===== config.mk =====
export PLATFORM = ihp-sg13g2
export DESIGN_NAME = load_store_unit
export DESIGN_NICKNAME = d
export VERILOG_FILES = /design/src/rtl/load_store_unit.sv
export SDC_FILE = /design/constraint.sdc
export NUM_CORES = 1
export LEC_CHECK = 0
export BUFFER_PORTS_ARGS = -buffer_cell sg13g2_buf_2
export CAP_MARGIN = 20
export CORE_ASPECT_RATIO = 0.6
export CORE_UTILIZATION = 39
export CTS_BUF_LIST = sg13g2_buf_4 sg13g2_buf_8 sg13g2_buf_16
export DETAILED_ROUTE_END_ITERATION = 12
export GPL_ROUTABILITY_DRIVEN = 1
export SYNTH_ARGS = -nofsm -noshare
export SYNTH_HDL_FRONTEND = slang
export SYNTH_SLANG_ARGS = --single-unit

===== constraint.sdc =====
create_clock -name clk -period 1.4 [get_ports clk]
set_input_delay 0.07 -clock clk [delete_from_list [all_inputs] [get_ports clk]]
set_output_delay 0.07 -clock clk [all_outputs]
set_load 0.01 [all_outputs]

===== src/rtl/load_store_unit.sv =====
// Single-outstanding load/store unit: IDLE->BUSY->DONE, 2-cycle min latency, stall held while waiting on mem_ack.
// Define LSU_MISALIGN_TRAP_EN to trap misaligned accesses instead of silently aligning them.
module load_store_unit #(
  parameter int TIMEOUT = 255
) (
  input  logic        clk,
  input  logic        rst,
  input  logic        req_valid,
  input  logic        req_we,
  input  logic [2:0]  func3,
  input  logic [31:0] addr,
  input  logic [31:0] st_data,
  output logic        stall,
  output logic        mem_req,
  output logic        mem_we,
  output logic [31:0] mem_addr,
  output logic [31:0] mem_wdata,
  output logic [3:0]  mem_wstrb,
  input  logic        mem_ack,
  input  logic [31:0] mem_rdata,
  output logic        resp_valid,
  output logic [31:0] ld_data,
  output logic [2:0]  ld_func3,
  output logic        bus_err,
  output logic        misaligned
);

  typedef enum logic [1:0] {IDLE, BUSY, DONE} state_t;

  localparam logic [15:0] TIMEOUT_CNT = 16'(TIMEOUT);

  state_t      state, state_nxt;
  logic [15:0] wait_cnt;
  logic [1:0]  off_q;
  logic [1:0]  off_eff;
  logic        is_byte, is_half;
  logic        trap, start, ack_hit, timeout_hit;
  logic [3:0]  wstrb_c;
  logic [31:0] wdata_c;

  // Codes 011/110/111 fall through to word size.
  assign is_byte = (func3[1:0] == 2'b00);
  assign is_half = (func3[1:0] == 2'b01);

`ifdef LSU_MISALIGN_TRAP_EN
  assign trap    = (is_half & addr[0]) | (!is_byte & !is_half & (addr[1:0] != 2'b00));
  assign off_eff = addr[1:0];
`else
  assign trap    = 1'b0;
  assign off_eff = is_byte ? addr[1:0] : (is_half ? {addr[1], 1'b0} : 2'b00);
`endif

  always_comb begin
    wstrb_c = 4'b0000;
    wdata_c = st_data;
    if (is_byte) begin
      wdata_c = {4{st_data[7:0]}};
      if (req_we) wstrb_c = 4'b0001 << off_eff;
    end else if (is_half) begin
      wdata_c = {2{st_data[15:0]}};
      if (req_we) wstrb_c = 4'b0011 << off_eff;
    end else if (req_we) begin
      wstrb_c = 4'b1111;
    end
  end

  assign start       = (state == IDLE) && req_valid && !trap;
  assign ack_hit     = (state == BUSY) && mem_ack;
  assign timeout_hit = (state == BUSY) && !mem_ack && ((wait_cnt + 16'd1) == TIMEOUT_CNT);
  assign stall       = start || (state == BUSY);
  assign resp_valid  = (state == DONE);

  always_comb begin
    state_nxt = state;
    case (state)
      IDLE:    if (req_valid) state_nxt = trap ? DONE : BUSY;
      BUSY:    if (ack_hit || timeout_hit) state_nxt = DONE;
      DONE:    state_nxt = IDLE;
      default: state_nxt = IDLE;
    endcase
  end

  always_ff @(posedge clk) begin
    if (rst) begin
      state      <= IDLE;
      mem_req    <= 1'b0;
      mem_we     <= 1'b0;
      mem_addr   <= 32'd0;
      mem_wdata  <= 32'd0;
      mem_wstrb  <= 4'd0;
      off_q      <= 2'd0;
      ld_data    <= 32'd0;
      ld_func3   <= 3'd0;
      bus_err    <= 1'b0;
      misaligned <= 1'b0;
      wait_cnt   <= 16'd0;
    end else begin
      state      <= state_nxt;
      bus_err    <= 1'b0;
      misaligned <= 1'b0;
      if (start) begin
        mem_req   <= 1'b1;
        mem_we    <= req_we;
        mem_addr  <= {addr[31:2], 2'b00};
        mem_wdata <= wdata_c;
        mem_wstrb <= wstrb_c;
        off_q     <= off_eff;
        ld_func3  <= func3;
        wait_cnt  <= 16'd0;
      end
`ifdef LSU_MISALIGN_TRAP_EN
      if ((state == IDLE) && req_valid && trap) begin
        misaligned <= 1'b1;
        ld_data    <= 32'd0;
        ld_func3   <= func3;
      end
`endif
      if (ack_hit) begin
        mem_req <= 1'b0;
        ld_data <= mem_we ? 32'd0 : (mem_rdata >> {off_q, 3'b000});
      end else if (timeout_hit) begin
        mem_req <= 1'b0;
        bus_err <= 1'b1;
        ld_data <= 32'd0;
      end else if (state == BUSY) begin
        wait_cnt <= wait_cnt + 16'd1;
      end
    end
  end

endmodule


==> results.txt, run 1 <==
Status -> complete, but fails checks
Failing checks -> max-fanout violations
Overall routing resource usage -> 9.54%
Syn avg cell area -> 16.2 µm²
HPWL Detailed -> 26800 µm
Initial DRT Pass Iterations -> 4
Max-cap violations -> 0
Crit Path Class -> reg -> reg
Reg clk slew, reported paths -> 30 ps
Drt first-iter violations -> 392
TritonCTS clock tree -> built
Cells after synthesis -> 804
FP Rows -> 37
Flops & latches, synth -> 124
Seq pwr share -> 46.9%
Worst reg-to-reg setup slack -> 110 ps
IO Count -> 213
Crit path max-delay family -> simple AND/OR/NAND/NOR gates
Initial Utilization -> 39.5%
Clock H-tree levels -> 5
Clock power share -> 44.1%
Post-synthesis compound-gate area fraction -> 8.18%
Sw power -> 0.00196 W
Antenna violations before repair -> 0
Worst r2r dst -> mem_addr[3]
Slowest cell on the critical path -> dfrbpq_1
Routability cong. -> 0.550
Worst Max-Slew Pin Slew -> 396 ps
Internal -> 0.00888 W
Multiplexer share of the synthesized area -> 7.31%
Warnings from Yosys -> 1
ANT cells -> 0
XOR/XNOR share of the synthesized area -> 0.223%
Fin. max-slew vios -> 0
Buffers added on ports -> 209
Total negative slack -> 0 ps
Resized cells post-CTS -> 0
Simple-gate share of the synthesized area -> 29.0%
Synth unique cells -> 37
Total CTS buffers -> 49
CP Launch Type -> flop
Area Overhead vs Synth -> 41.1%
Hold Crit Depth -> 4
Combinational Power Share -> 9.0%
Drt via density -> 5.56
Clk_skew -> 8.51 ps
Largest cells by area after synthesis -> dfrbpq_1, nand2_1, nand3_1
Critical path arrival -> 1520 ps
First-pass GRT wire length -> 52900 µm
Static Leak -> 1040 nW
Hold Path Class -> in -> reg
Layout cell share with drive strength beyond 1 -> 23.0%
Synth top area share -> 46.6%
Largest family of logic cells by synthesized area -> simple AND/OR/NAND/NOR gates
CTS Buffer Depth -> 3
RSZ-0062 raised after global routing -> yes
Pin count of the biggest net entering global routing -> 17
Clock Latency Late Sink -> 370 ps
PwrDens -> 590 nW/µm²
Register area share after synthesis -> 46.6%
Die height -> 177 µm
Critical path capture point type -> flop
Count leader, synth -> nand2_1
Clk sink count -> 124
# DRC -> 0
WP data required -> 1630 ps
Commonest cells post-synth -> nand2_1, dfrbpq_1, nand3_1
Slew margin rel. -> 84.2%
Post-synthesis cell area -> 13000 µm²
Min Tclk post-route -> 1290 ps
Net count reported at finish -> 1404
Die area -> 47900 µm²
Crit Path Max Fanout -> 8
Root buffer cell -> buf_8
Via count -> 7242
FMAX -> 775 MHz
Peak VDD IR -> 17.7 mV
Reg2reg start -> state[1]
Vias in the first global route -> 7576
Worst Reg2Reg Path Length in Cells -> 6
CORE AREA -> 33000 µm²
Crit share post-route -> 92.2%
Critical path's most frequent cell -> buf_1
Overflow after GRT -> 0
Hold Vio Cnt, Final -> 0
Post-layout util -> 55.8%
Hold Path Origin -> st_data[25]
Number of routed nets with antenna violations -> 0
WHS Endpoint -> mem_wdata[25]
Die X -> 271 µm
Primary FF master, synth -> dfrbpq_1
CP Cell Sequence -> nor2_1 -> and2_1 -> buf_1 -> buf_1 -> nand2_1 -> a21oi_1
Max stage delay on crit path -> 210 ps
# Taps -> 0
DR WL/cell -> 26.7 µm
Number of buffers and inverters on the critical path -> 2
Setup violators final -> 0
Net Sw Frac -> 18.1%
Final wirelength -> 34800 µm
Max-fanout violation count -> 1
Synth area leader -> dfrbpq_1
## repair_timing
item	4_1_cts	5_1_grt
setup endpoints to repair	0	31
hold endpoints to repair	73	0
setup buffers	0	5
hold buffers	68	0
## flip-flops by register name (all words and copies together), names as in the netlist
name       flops
mem_wstrb      4
mem_req        1
wait_cnt      16
mem_we         1
ld_func3       3
state          2
mem_addr      30
bus_err        1
off_q          2
ld_data       32
mem_wdata     32
## cells by family (layout without fill, tap and decap cells)
family	Yosys count	in the layout
xor gates and xnor gates	2	2
DFF	124	124
AOI/OAI and AO/OA	114	114
buffers and inverters	86	459
other	2	127
and+or+nand+nor	424	424
muxes	52	52
## final cells by class
cell class              count  area (µm²)
tie cells                 127         922
inverters                   8        43.5
repair buffers            398        3990
fillers                  1818       14600
clock inverters             4        21.8
multi-input cells         592        5830
flip-flops and latches    124        6070
clock buffers              49        1500
## stage by stage
step | hold WS, ps | instances | power [W] | setup WS, ps | instance area, µm²
6_report | 16.0 | 1302 | 0.0108 | 109 | 18400
5_1_grt | 2.05 | 1302 | 0.0112 | -3.47 | 18400
4_1_cts | 0.489 | 1297 | 0.0109 | 60.8 | 18300
3_5_place_dp | 245 | 1176 | 0.00597 | 86.9 | 15700
3_3_place_gp | 243 | 1176 | 0.00596 | 144 | 15700
2_1_floorplan | 176 | 929 | 0.00558 | 314 | 13900
## power groups by stage
stage / registers (W) / logic (W) / clock network (W)
after global placement: 0.00512 / 0.000835 / 0
after global routing: 0.00510 / 0.00107 / 0.00501
after detailed placement: 0.00512 / 0.000841 / 0
after CTS: 0.00509 / 0.000963 / 0.00482
after floorplan: 0.00514 / 0.000436 / 0
final: 0.00509 / 0.000974 / 0.00478
## layer usage
layer | vias up | global-route usage [%] | routed length [µm]
Metal1 | 3737 | - | -
Metal2 | 3361 | 23.2 | 18400
Metal3 | 144 | 15.7 | 15300
Metal4 | 0 | 0.00909 | 1070
Metal5 | - | 0 | 0
## how the worst max path moves through the flow
stage | start | to | slack [ps] | depth (start not counted)
2_1_floorplan | wait_cnt[0] | ld_data[20] | 310 | 8
3_3_place_gp | wait_cnt[14] | ld_data[3] | 140 | 5
3_5_place_dp | wait_cnt[12] | ld_data[9] | 90 | 5
4_1_cts | wait_cnt[12] | ld_data[9] | 60 | 5
5_1_grt | state[1] | mem_wdata[20] | -3 | 6
6_report | state[1] | mem_addr[3] | 110 | 6
## tightest hold or removal path, delay by kind of cell
kind	cells	cell delay, ps
buffers and inverters	1	60
multiplexers	1	110
AND/OR/NAND/NOR	1	40
AO/OA/AOI/OAI	1	60
## layout by cell type, fill, tap and decap left out, drive strengths merged
cell | Yosys | routed
a21o | 1 | 1
a21oi | 63 | 63
a221oi | 2 | 2
a22oi | 10 | 10
and2 | 2 | 2
and3 | 37 | 37
and4 | 2 | 2
buf | 78 | 379
dfrbpq | 124 | 124
dlygate4sd3 | 0 | 68
inv | 8 | 12
mux2 | 52 | 52
nand2 | 143 | 143
nand2b | 23 | 23
nand3 | 95 | 95
nand3b | 7 | 7
nand4 | 7 | 7
nor2 | 48 | 48
nor2b | 6 | 6
nor3 | 25 | 25
nor4 | 14 | 14
o21ai | 38 | 38
or2 | 14 | 14
or4 | 1 | 1
tiehi | 1 | 124
tielo | 1 | 3
xnor2 | 1 | 1
xor2 | 1 | 1
Note: power is estimated with default switching activity, not from simulation.
==> inputs of run 2 (changes only) <==
SETUP_SLACK_MARGIN = 0.5   (was not set)
==> results.txt, run 2 (synthesized netlist as in run 1, its figures left out) <==
Status -> complete, but fails checks
Failing checks -> max-fanout violations
Pin count of the biggest net entering global routing -> 17 (unchanged)
Clk sink count -> 124 (unchanged)
Routability cong. -> 0.551 (+0.16%)
Static Leak -> 944 nW (-9.3%)
Reg clk slew, reported paths -> 30 ps (about the same)
Initial Utilization -> 39.5% (unchanged)
Die area -> 47900 µm² (unchanged)
Crit Path Max Fanout -> 4 (-4)
Hold Vio Cnt, Final -> 0 (unchanged)
Clock Latency Late Sink -> 370 ps (about the same)
Critical path arrival -> 1410 ps (-110 ps)
Die X -> 271 µm (unchanged)
Min Tclk post-route -> 1160 ps (-133 ps)
Vias in the first global route -> 7920 (+4.5%)
HPWL Detailed -> 27400 µm (+2.2%)
Net count reported at finish -> 1467 (+4.5%)
Number of routed nets with antenna violations -> 0 (unchanged)
TritonCTS clock tree -> built
Critical path's most frequent cell -> buf_2
Max-cap violations -> 0 (unchanged)
Crit Path Class -> reg -> reg
RSZ-0062 raised after global routing -> yes
Worst Max-Slew Pin Slew -> 303 ps (-93.9 ps)
Peak VDD IR -> 7.05 mV (-60%)
Max stage delay on crit path -> 210 ps (about the same)
Drt via density -> 5.62 (+1.0%)
Root buffer cell -> buf_8
PwrDens -> 536 nW/µm² (-9.1%)
Most common cell after layout, fill and taps aside -> buf_2
FP Rows -> 37 (unchanged)
Fill cells -> 1575 (-13%)
Hold Path Class -> in -> reg
Hold Slack -> 24.5 ps (+8.49 ps)
Slew margin rel. -> 87.9% (+3.7 points)
Post-route insts no fill -> 1367 (+5.0%)
Buffers added on ports -> 209 (unchanged)
CORE AREA -> 33000 µm² (unchanged)
Total negative slack -> 0 ps (unchanged)
Post-layout util -> 64.2% (+8.4 points)
Dpl cells -> 1177 (+0.085%)
Fin. max-slew vios -> 0 (unchanged)
Crit share post-route -> 82.7% (-9.5 points)
Die height -> 177 µm (unchanged)
Critical path capture point type -> flop
Hold Crit Depth -> 4 (unchanged)
Layout cell share with drive strength beyond 1 -> 40.8% (+18 points)
Setup violators final -> 0 (unchanged)
DR WL/cell -> 28.4 µm (+6.4%)
Overflow after GRT -> 0 (unchanged)
Via count -> 7681 (+6.1%)
Slowest cell on the critical path -> and4_1
WP data required -> 1650 ps (+20 ps)
Worst Reg2Reg Path Length in Cells -> 6 (unchanged)
# Taps -> 0 (unchanged)
# DRC -> 0 (unchanged)
Antenna violations before repair -> 0 (unchanged)
IO Count -> 213 (unchanged)
Drt first-iter violations -> 447 (+14%)
CP Cell Sequence -> nand4_1 -> buf_2 -> buf_2 -> nor3_2 -> and4_1 -> mux2_1
Clk_skew -> 6.87 ps (-1.64 ps)
ANT cells -> 0 (unchanged)
Most frequent cells in the layout -> buf_2, tiehi, dfrbpq_1, nand3_1, buf_1
Worst reg-to-reg setup slack -> 240 ps (+130 ps)
Total CTS buffers -> 49 (unchanged)
Area Overhead vs Synth -> 62.4%
Biggest regs -> ld_data: 32 flops, mem_wdata: 32 flops, mem_addr: 30 flops
CTS Buffer Depth -> 3 (unchanged)
Final wirelength -> 38800 µm (+12%)
Max-fanout violation count -> 1 (unchanged)
Initial DRT Pass Iterations -> 5 (+1)
CP Launch Type -> flop
FMAX -> 864 MHz (+11%)
Clock H-tree levels -> 5 (unchanged)
First-pass GRT wire length -> 56400 µm (+6.7%)
Overall routing resource usage -> 10.3% (+0.71 points)
==> run 2: cell types whose count changed in the layout (fill, tap and decap cells not counted), sizes merged <==
cell and change:
buf +65, dlygate4sd3 -2, inv +2
==> run 2: final timing paths <==
kind	startpoint	end
worst min-delay path	st_data[28]	mem_wdata[28]
worst max register to register	wait_cnt[0]	wait_cnt[11]
worst max-delay path	wait_cnt[0]	wait_cnt[11]
worst min register to register	mem_wstrb[2]	mem_wstrb[2]
==> run 2: final cells by class <==
type | instances | area [µm²] | area share (%)
Clock buffer | 49 | 1500 | 7.11
Timing Repair Buffer | 461 | 5900 | 27.9
Clock inverter | 6 | 32.7 | 0.154
Multi-Input combinational cell | 592 | 6670 | 31.5
Sequential cell | 124 | 6090 | 28.8
Inverter | 8 | 43.5 | 0.206
Tie cell | 127 | 922 | 4.35
==> run 2: metal layers <==
metal / wire [µm] / GRT usage, % / vias to the layer above
Metal5: 44 / 0 / -
Metal4: 1320 / 0 / 7
Metal3: 16100 / 16.2 / 242
Metal2: 21400 / 25.8 / 3558
Metal1: - / - / 3874
==> run 2: what timing repair did <==
| action | CTS | global route |
|---|---|---|
| cloned | 0 | 0 |
| pin swaps | 73 | 81 |
| endpoints found under the setup margin | 126 | 126 |
| gates resized for setup | 247 | 102 |
| hold endpoints to repair | 69 | 0 |
| setup buffers | 48 | 21 |
| hold buffers | 66 | 0 |
==> run 2: per-stage QoR <==
stage                     total power (W)  cell area [µm²]  worst slack (ps)
after floorplan                   0.00558            14000               392
after global placement            0.00595            15800               115
after detailed placement          0.00596            15800              80.4
after CTS                          0.0112            20300               274
after global routing               0.0117            21200               182
final                              0.0113            21200               242
==> run 2: where the power goes <==
part / internal (W) / switching (W) / total [W]
registers: 0.00502 / 0.0000715 / 0.00509
logic: 0.000769 / 0.000643 / 0.00141
clock network: 0.00339 / 0.00144 / 0.00483
total: 0.00919 / 0.00215 / 0.0113
==> run 2: critical path: cells and delay by family, from the launching register on <==
kind | cells | cell delay, ps
simple gates | 3 | 460
flops | 1 | 200
mux | 1 | 160
buf+inv | 2 | 230
==> inputs of run 3 (changes only) <==
ABC_AREA = 1   (was not set)
clock period = 1.15 ns   (was 1.4 ns; I/O delays follow)
==> results.txt, run 3 <==
Status -> complete, but fails checks
Failing checks -> max-fanout violations, negative setup slack
Initial DRT Pass Iterations -> 4 (-1)
HPWL Detailed -> 23500 µm (-14%)
FMAX -> 548 MHz (-37%)
Area Overhead vs Synth -> 89.7%
Reg clk slew, reported paths -> 30 ps (about the same)
Hold Crit Depth -> 5 (+1)
Hold Slack -> 25.2 ps (+0.719 ps)
Worst Max-Slew Pin Slew -> 231 ps (-71.2 ps)
Syn avg cell area -> 15.6 µm² (-3.5%)
Largest cells by area after synthesis -> dfrbpq_1, nand2_1, o21ai_1
Wire length on Metal4 -> 2700 µm (+100%)
Drt first-iter violations -> 453 (+1.3%)
Primary FF master, synth -> dfrbpq_1
Synth unique cells -> 31 (-16%)
Final setup margin -> -674 ps (-916 ps)
Worst Reg2Reg Path Length in Cells -> 16 (+10)
Total CTS buffers -> 49 (unchanged)
Buffers added on ports -> 209 (unchanged)
Count leader, synth -> dfrbpq_1
Reg2reg start -> wait_cnt[3]
Metal2 WL -> 22000 µm (+3.0%)
Setup violators final -> 68 (+68)
Overall routing resource usage -> 10.9% (+0.63 points)
Most common cell after layout, fill and taps aside -> buf_1
TritonCTS clock tree -> built
Register area share after synthesis -> 53.7% (+7.1 points)
Crit Path Max Fanout -> 8 (+4)
Peak VDD IR -> 13.1 mV (+85%)
Flops & latches, synth -> 124 (unchanged)
Die height -> 167 µm (-5.5%)
PwrDens -> 663 nW/µm² (+24%)
Vias in the first global route -> 7725 (-2.5%)
Slew margin rel. -> 90.8% (+2.8 points)
Most frequent cells in the layout -> buf_1, buf_2, tiehi, buf_8, dlygate4sd3_1
Routability cong. -> 0.509 (-7.6%)
Antenna violations before repair -> 0 (unchanged)
ANT cells -> 0 (unchanged)
CORE AREA -> 28200 µm² (-14%)
Total negative slack -> -26180 ps (-26180 ps)
Clk sink count -> 124 (unchanged)
Post-route insts no fill -> 1444 (+5.6%)
Crit Path Class -> reg -> reg
IO Count -> 213 (unchanged)
Clk_skew -> 15.2 ps (+8.35 ps)
Overflow after GRT -> 0 (unchanged)
Placement Setup Slack -> -461 ps (-542 ps)
Initial Utilization -> 40.2% (+0.62 points)
Warnings from Yosys -> 1 (unchanged)
Min Tclk post-route -> 1820 ps (+666 ps)
FP Rows -> 34 (-8.1%)
Die X -> 255 µm (-5.9%)
Critical path arrival -> 2060 ps (+650 ps)
Synth top area share -> 53.7% (+7.1 points)
Cells after synthesis -> 724 (-10%)
Static Leak -> 680 nW (-28%)
Drt via density -> 5.44 (-3.2%)
CP Launch Point -> wait_cnt[3]
Pin count of the biggest net entering global routing -> 17 (unchanged)
Die area -> 42600 µm² (-11%)
RSZ-0062 raised after global routing -> yes
Final wirelength -> 40300 µm (+3.7%)
Max-fanout violation count -> 1 (unchanged)
Crit share post-route -> 159% (+76 points)
Metal3 WL post-DR -> 15500 µm (-3.4%)
Clock Latency Late Sink -> 370 ps (about the same)
Max-cap violations -> 0 (unchanged)
Net count reported at finish -> 1544 (+5.2%)
Layout cell share with drive strength beyond 1 -> 37.3% (-3.6 points)
Hold Vio Cnt, Final -> 0 (unchanged)
Fin. max-slew vios -> 0 (unchanged)
Biggest regs -> ld_data: 32 flops, mem_wdata: 32 flops, mem_addr: 30 flops
WP data required -> 1390 ps (-260 ps)
# Taps -> 0 (unchanged)
Hold Path Origin -> mem_rdata[17]
Number of routed nets with antenna violations -> 0 (unchanged)
CTS Buffer Depth -> 3 (unchanged)
DP Area -> 14800 µm² (-6.3%)
Final Cell Area -> 21500 µm² (+1.5%)
Synth area leader -> dfrbpq_1
Root buffer cell -> buf_8
Commonest cells post-synth -> dfrbpq_1, nand2_1, o21ai_1
Via count -> 7852 (+2.2%)
Dpl cells -> 1139 (-3.2%)
Clock H-tree levels -> 5 (unchanged)
DR WL/cell -> 27.9 µm (-1.9%)
Post-synthesis cell area -> 11300 µm² (-13%)
First-pass GRT wire length -> 54100 µm (-4.1%)
Hold Path Class -> in -> reg
# DRC -> 0 (unchanged)
Critical path capture point type -> flop
CP Launch Type -> flop
[run 3: cell type report]
cell class	count	area [µm²]
Clock buffer	49	1500
Clock inverter	6	32.7
Fill cell	1056	6710
Inverter	73	434
Multi-Input combinational cell	473	4710
Sequential cell	124	6200
Tie cell	127	922
Timing Repair Buffer	592	7680
[run 3: critical path: stages, from the launching register on]
cell,delay (ps)
dfrbpq_2,200
nand2_2,90
nor2_2,80
nand4_1,160
nor3_2,180
buf_1,150
nor2_2,50
nor2_1,80
nand2_2,80
nor2_2,80
nand2_2,60
nor2_2,70
nand2_2,80
buf_8,110
buf_16,80
nand3_1,50
a21oi_1,80
[run 3: final timing paths]
kind | to | slack (ps)
hold / removal | ld_data[9] | 30
setup / recovery | ld_data[1] | -670
setup reg to reg | ld_data[1] | -670
hold reg to reg | mem_addr[30] | 330
[run 3: kinds of logic (layout without fill, tap and decap cells)]
| kind of cell | count (synthesis) | in the layout | synth area share [%] |
|---|---|---|---|
| and+or+nand+nor | 271 | 271 | 19.9 |
| other | 2 | 127 | 0.128 |
| buffers and inverters | 125 | 720 | 8.72 |
| AOI/OAI and AO/OA | 198 | 198 | 17.1 |
| DFF | 124 | 124 | 53.7 |
| xor gates and xnor gates | 4 | 4 | 0.513 |
[run 3: repair_timing]
action                                 4_1_cts  5_1_grt
hold buffers                                87        0
endpoints found under the hold margin       88        0
gates resized for setup                    225      118
setup buffers                              115       48
pin swaps                                   17       33
setup endpoints to repair                  230      230
[run 3: metal layers]
layer | vias up | part of all wire (%) | track usage [%]
Metal5 | - | 0 | 0
Metal1 | 3816 | - | -
Metal2 | 3665 | 55 | 28.0
Metal3 | 371 | 39 | 16.4
Metal4 | 0 | 6.7 | 0.429
[run 3: power breakdown]
part / internal (W) / switching (W)
combinational: 0.00114 / 0.000883
clock: 0.00413 / 0.00176
sequential: 0.00621 / 0.000122
[run 3: per-stage QoR]
stage	power, W	utilization (%)
detailed placement	0.00735	52.4
finish	0.0142	76.2
CTS	0.0138	71.7
global placement	0.00734	52.4
global route	0.0146	76.2
floorplan	0.00688	-
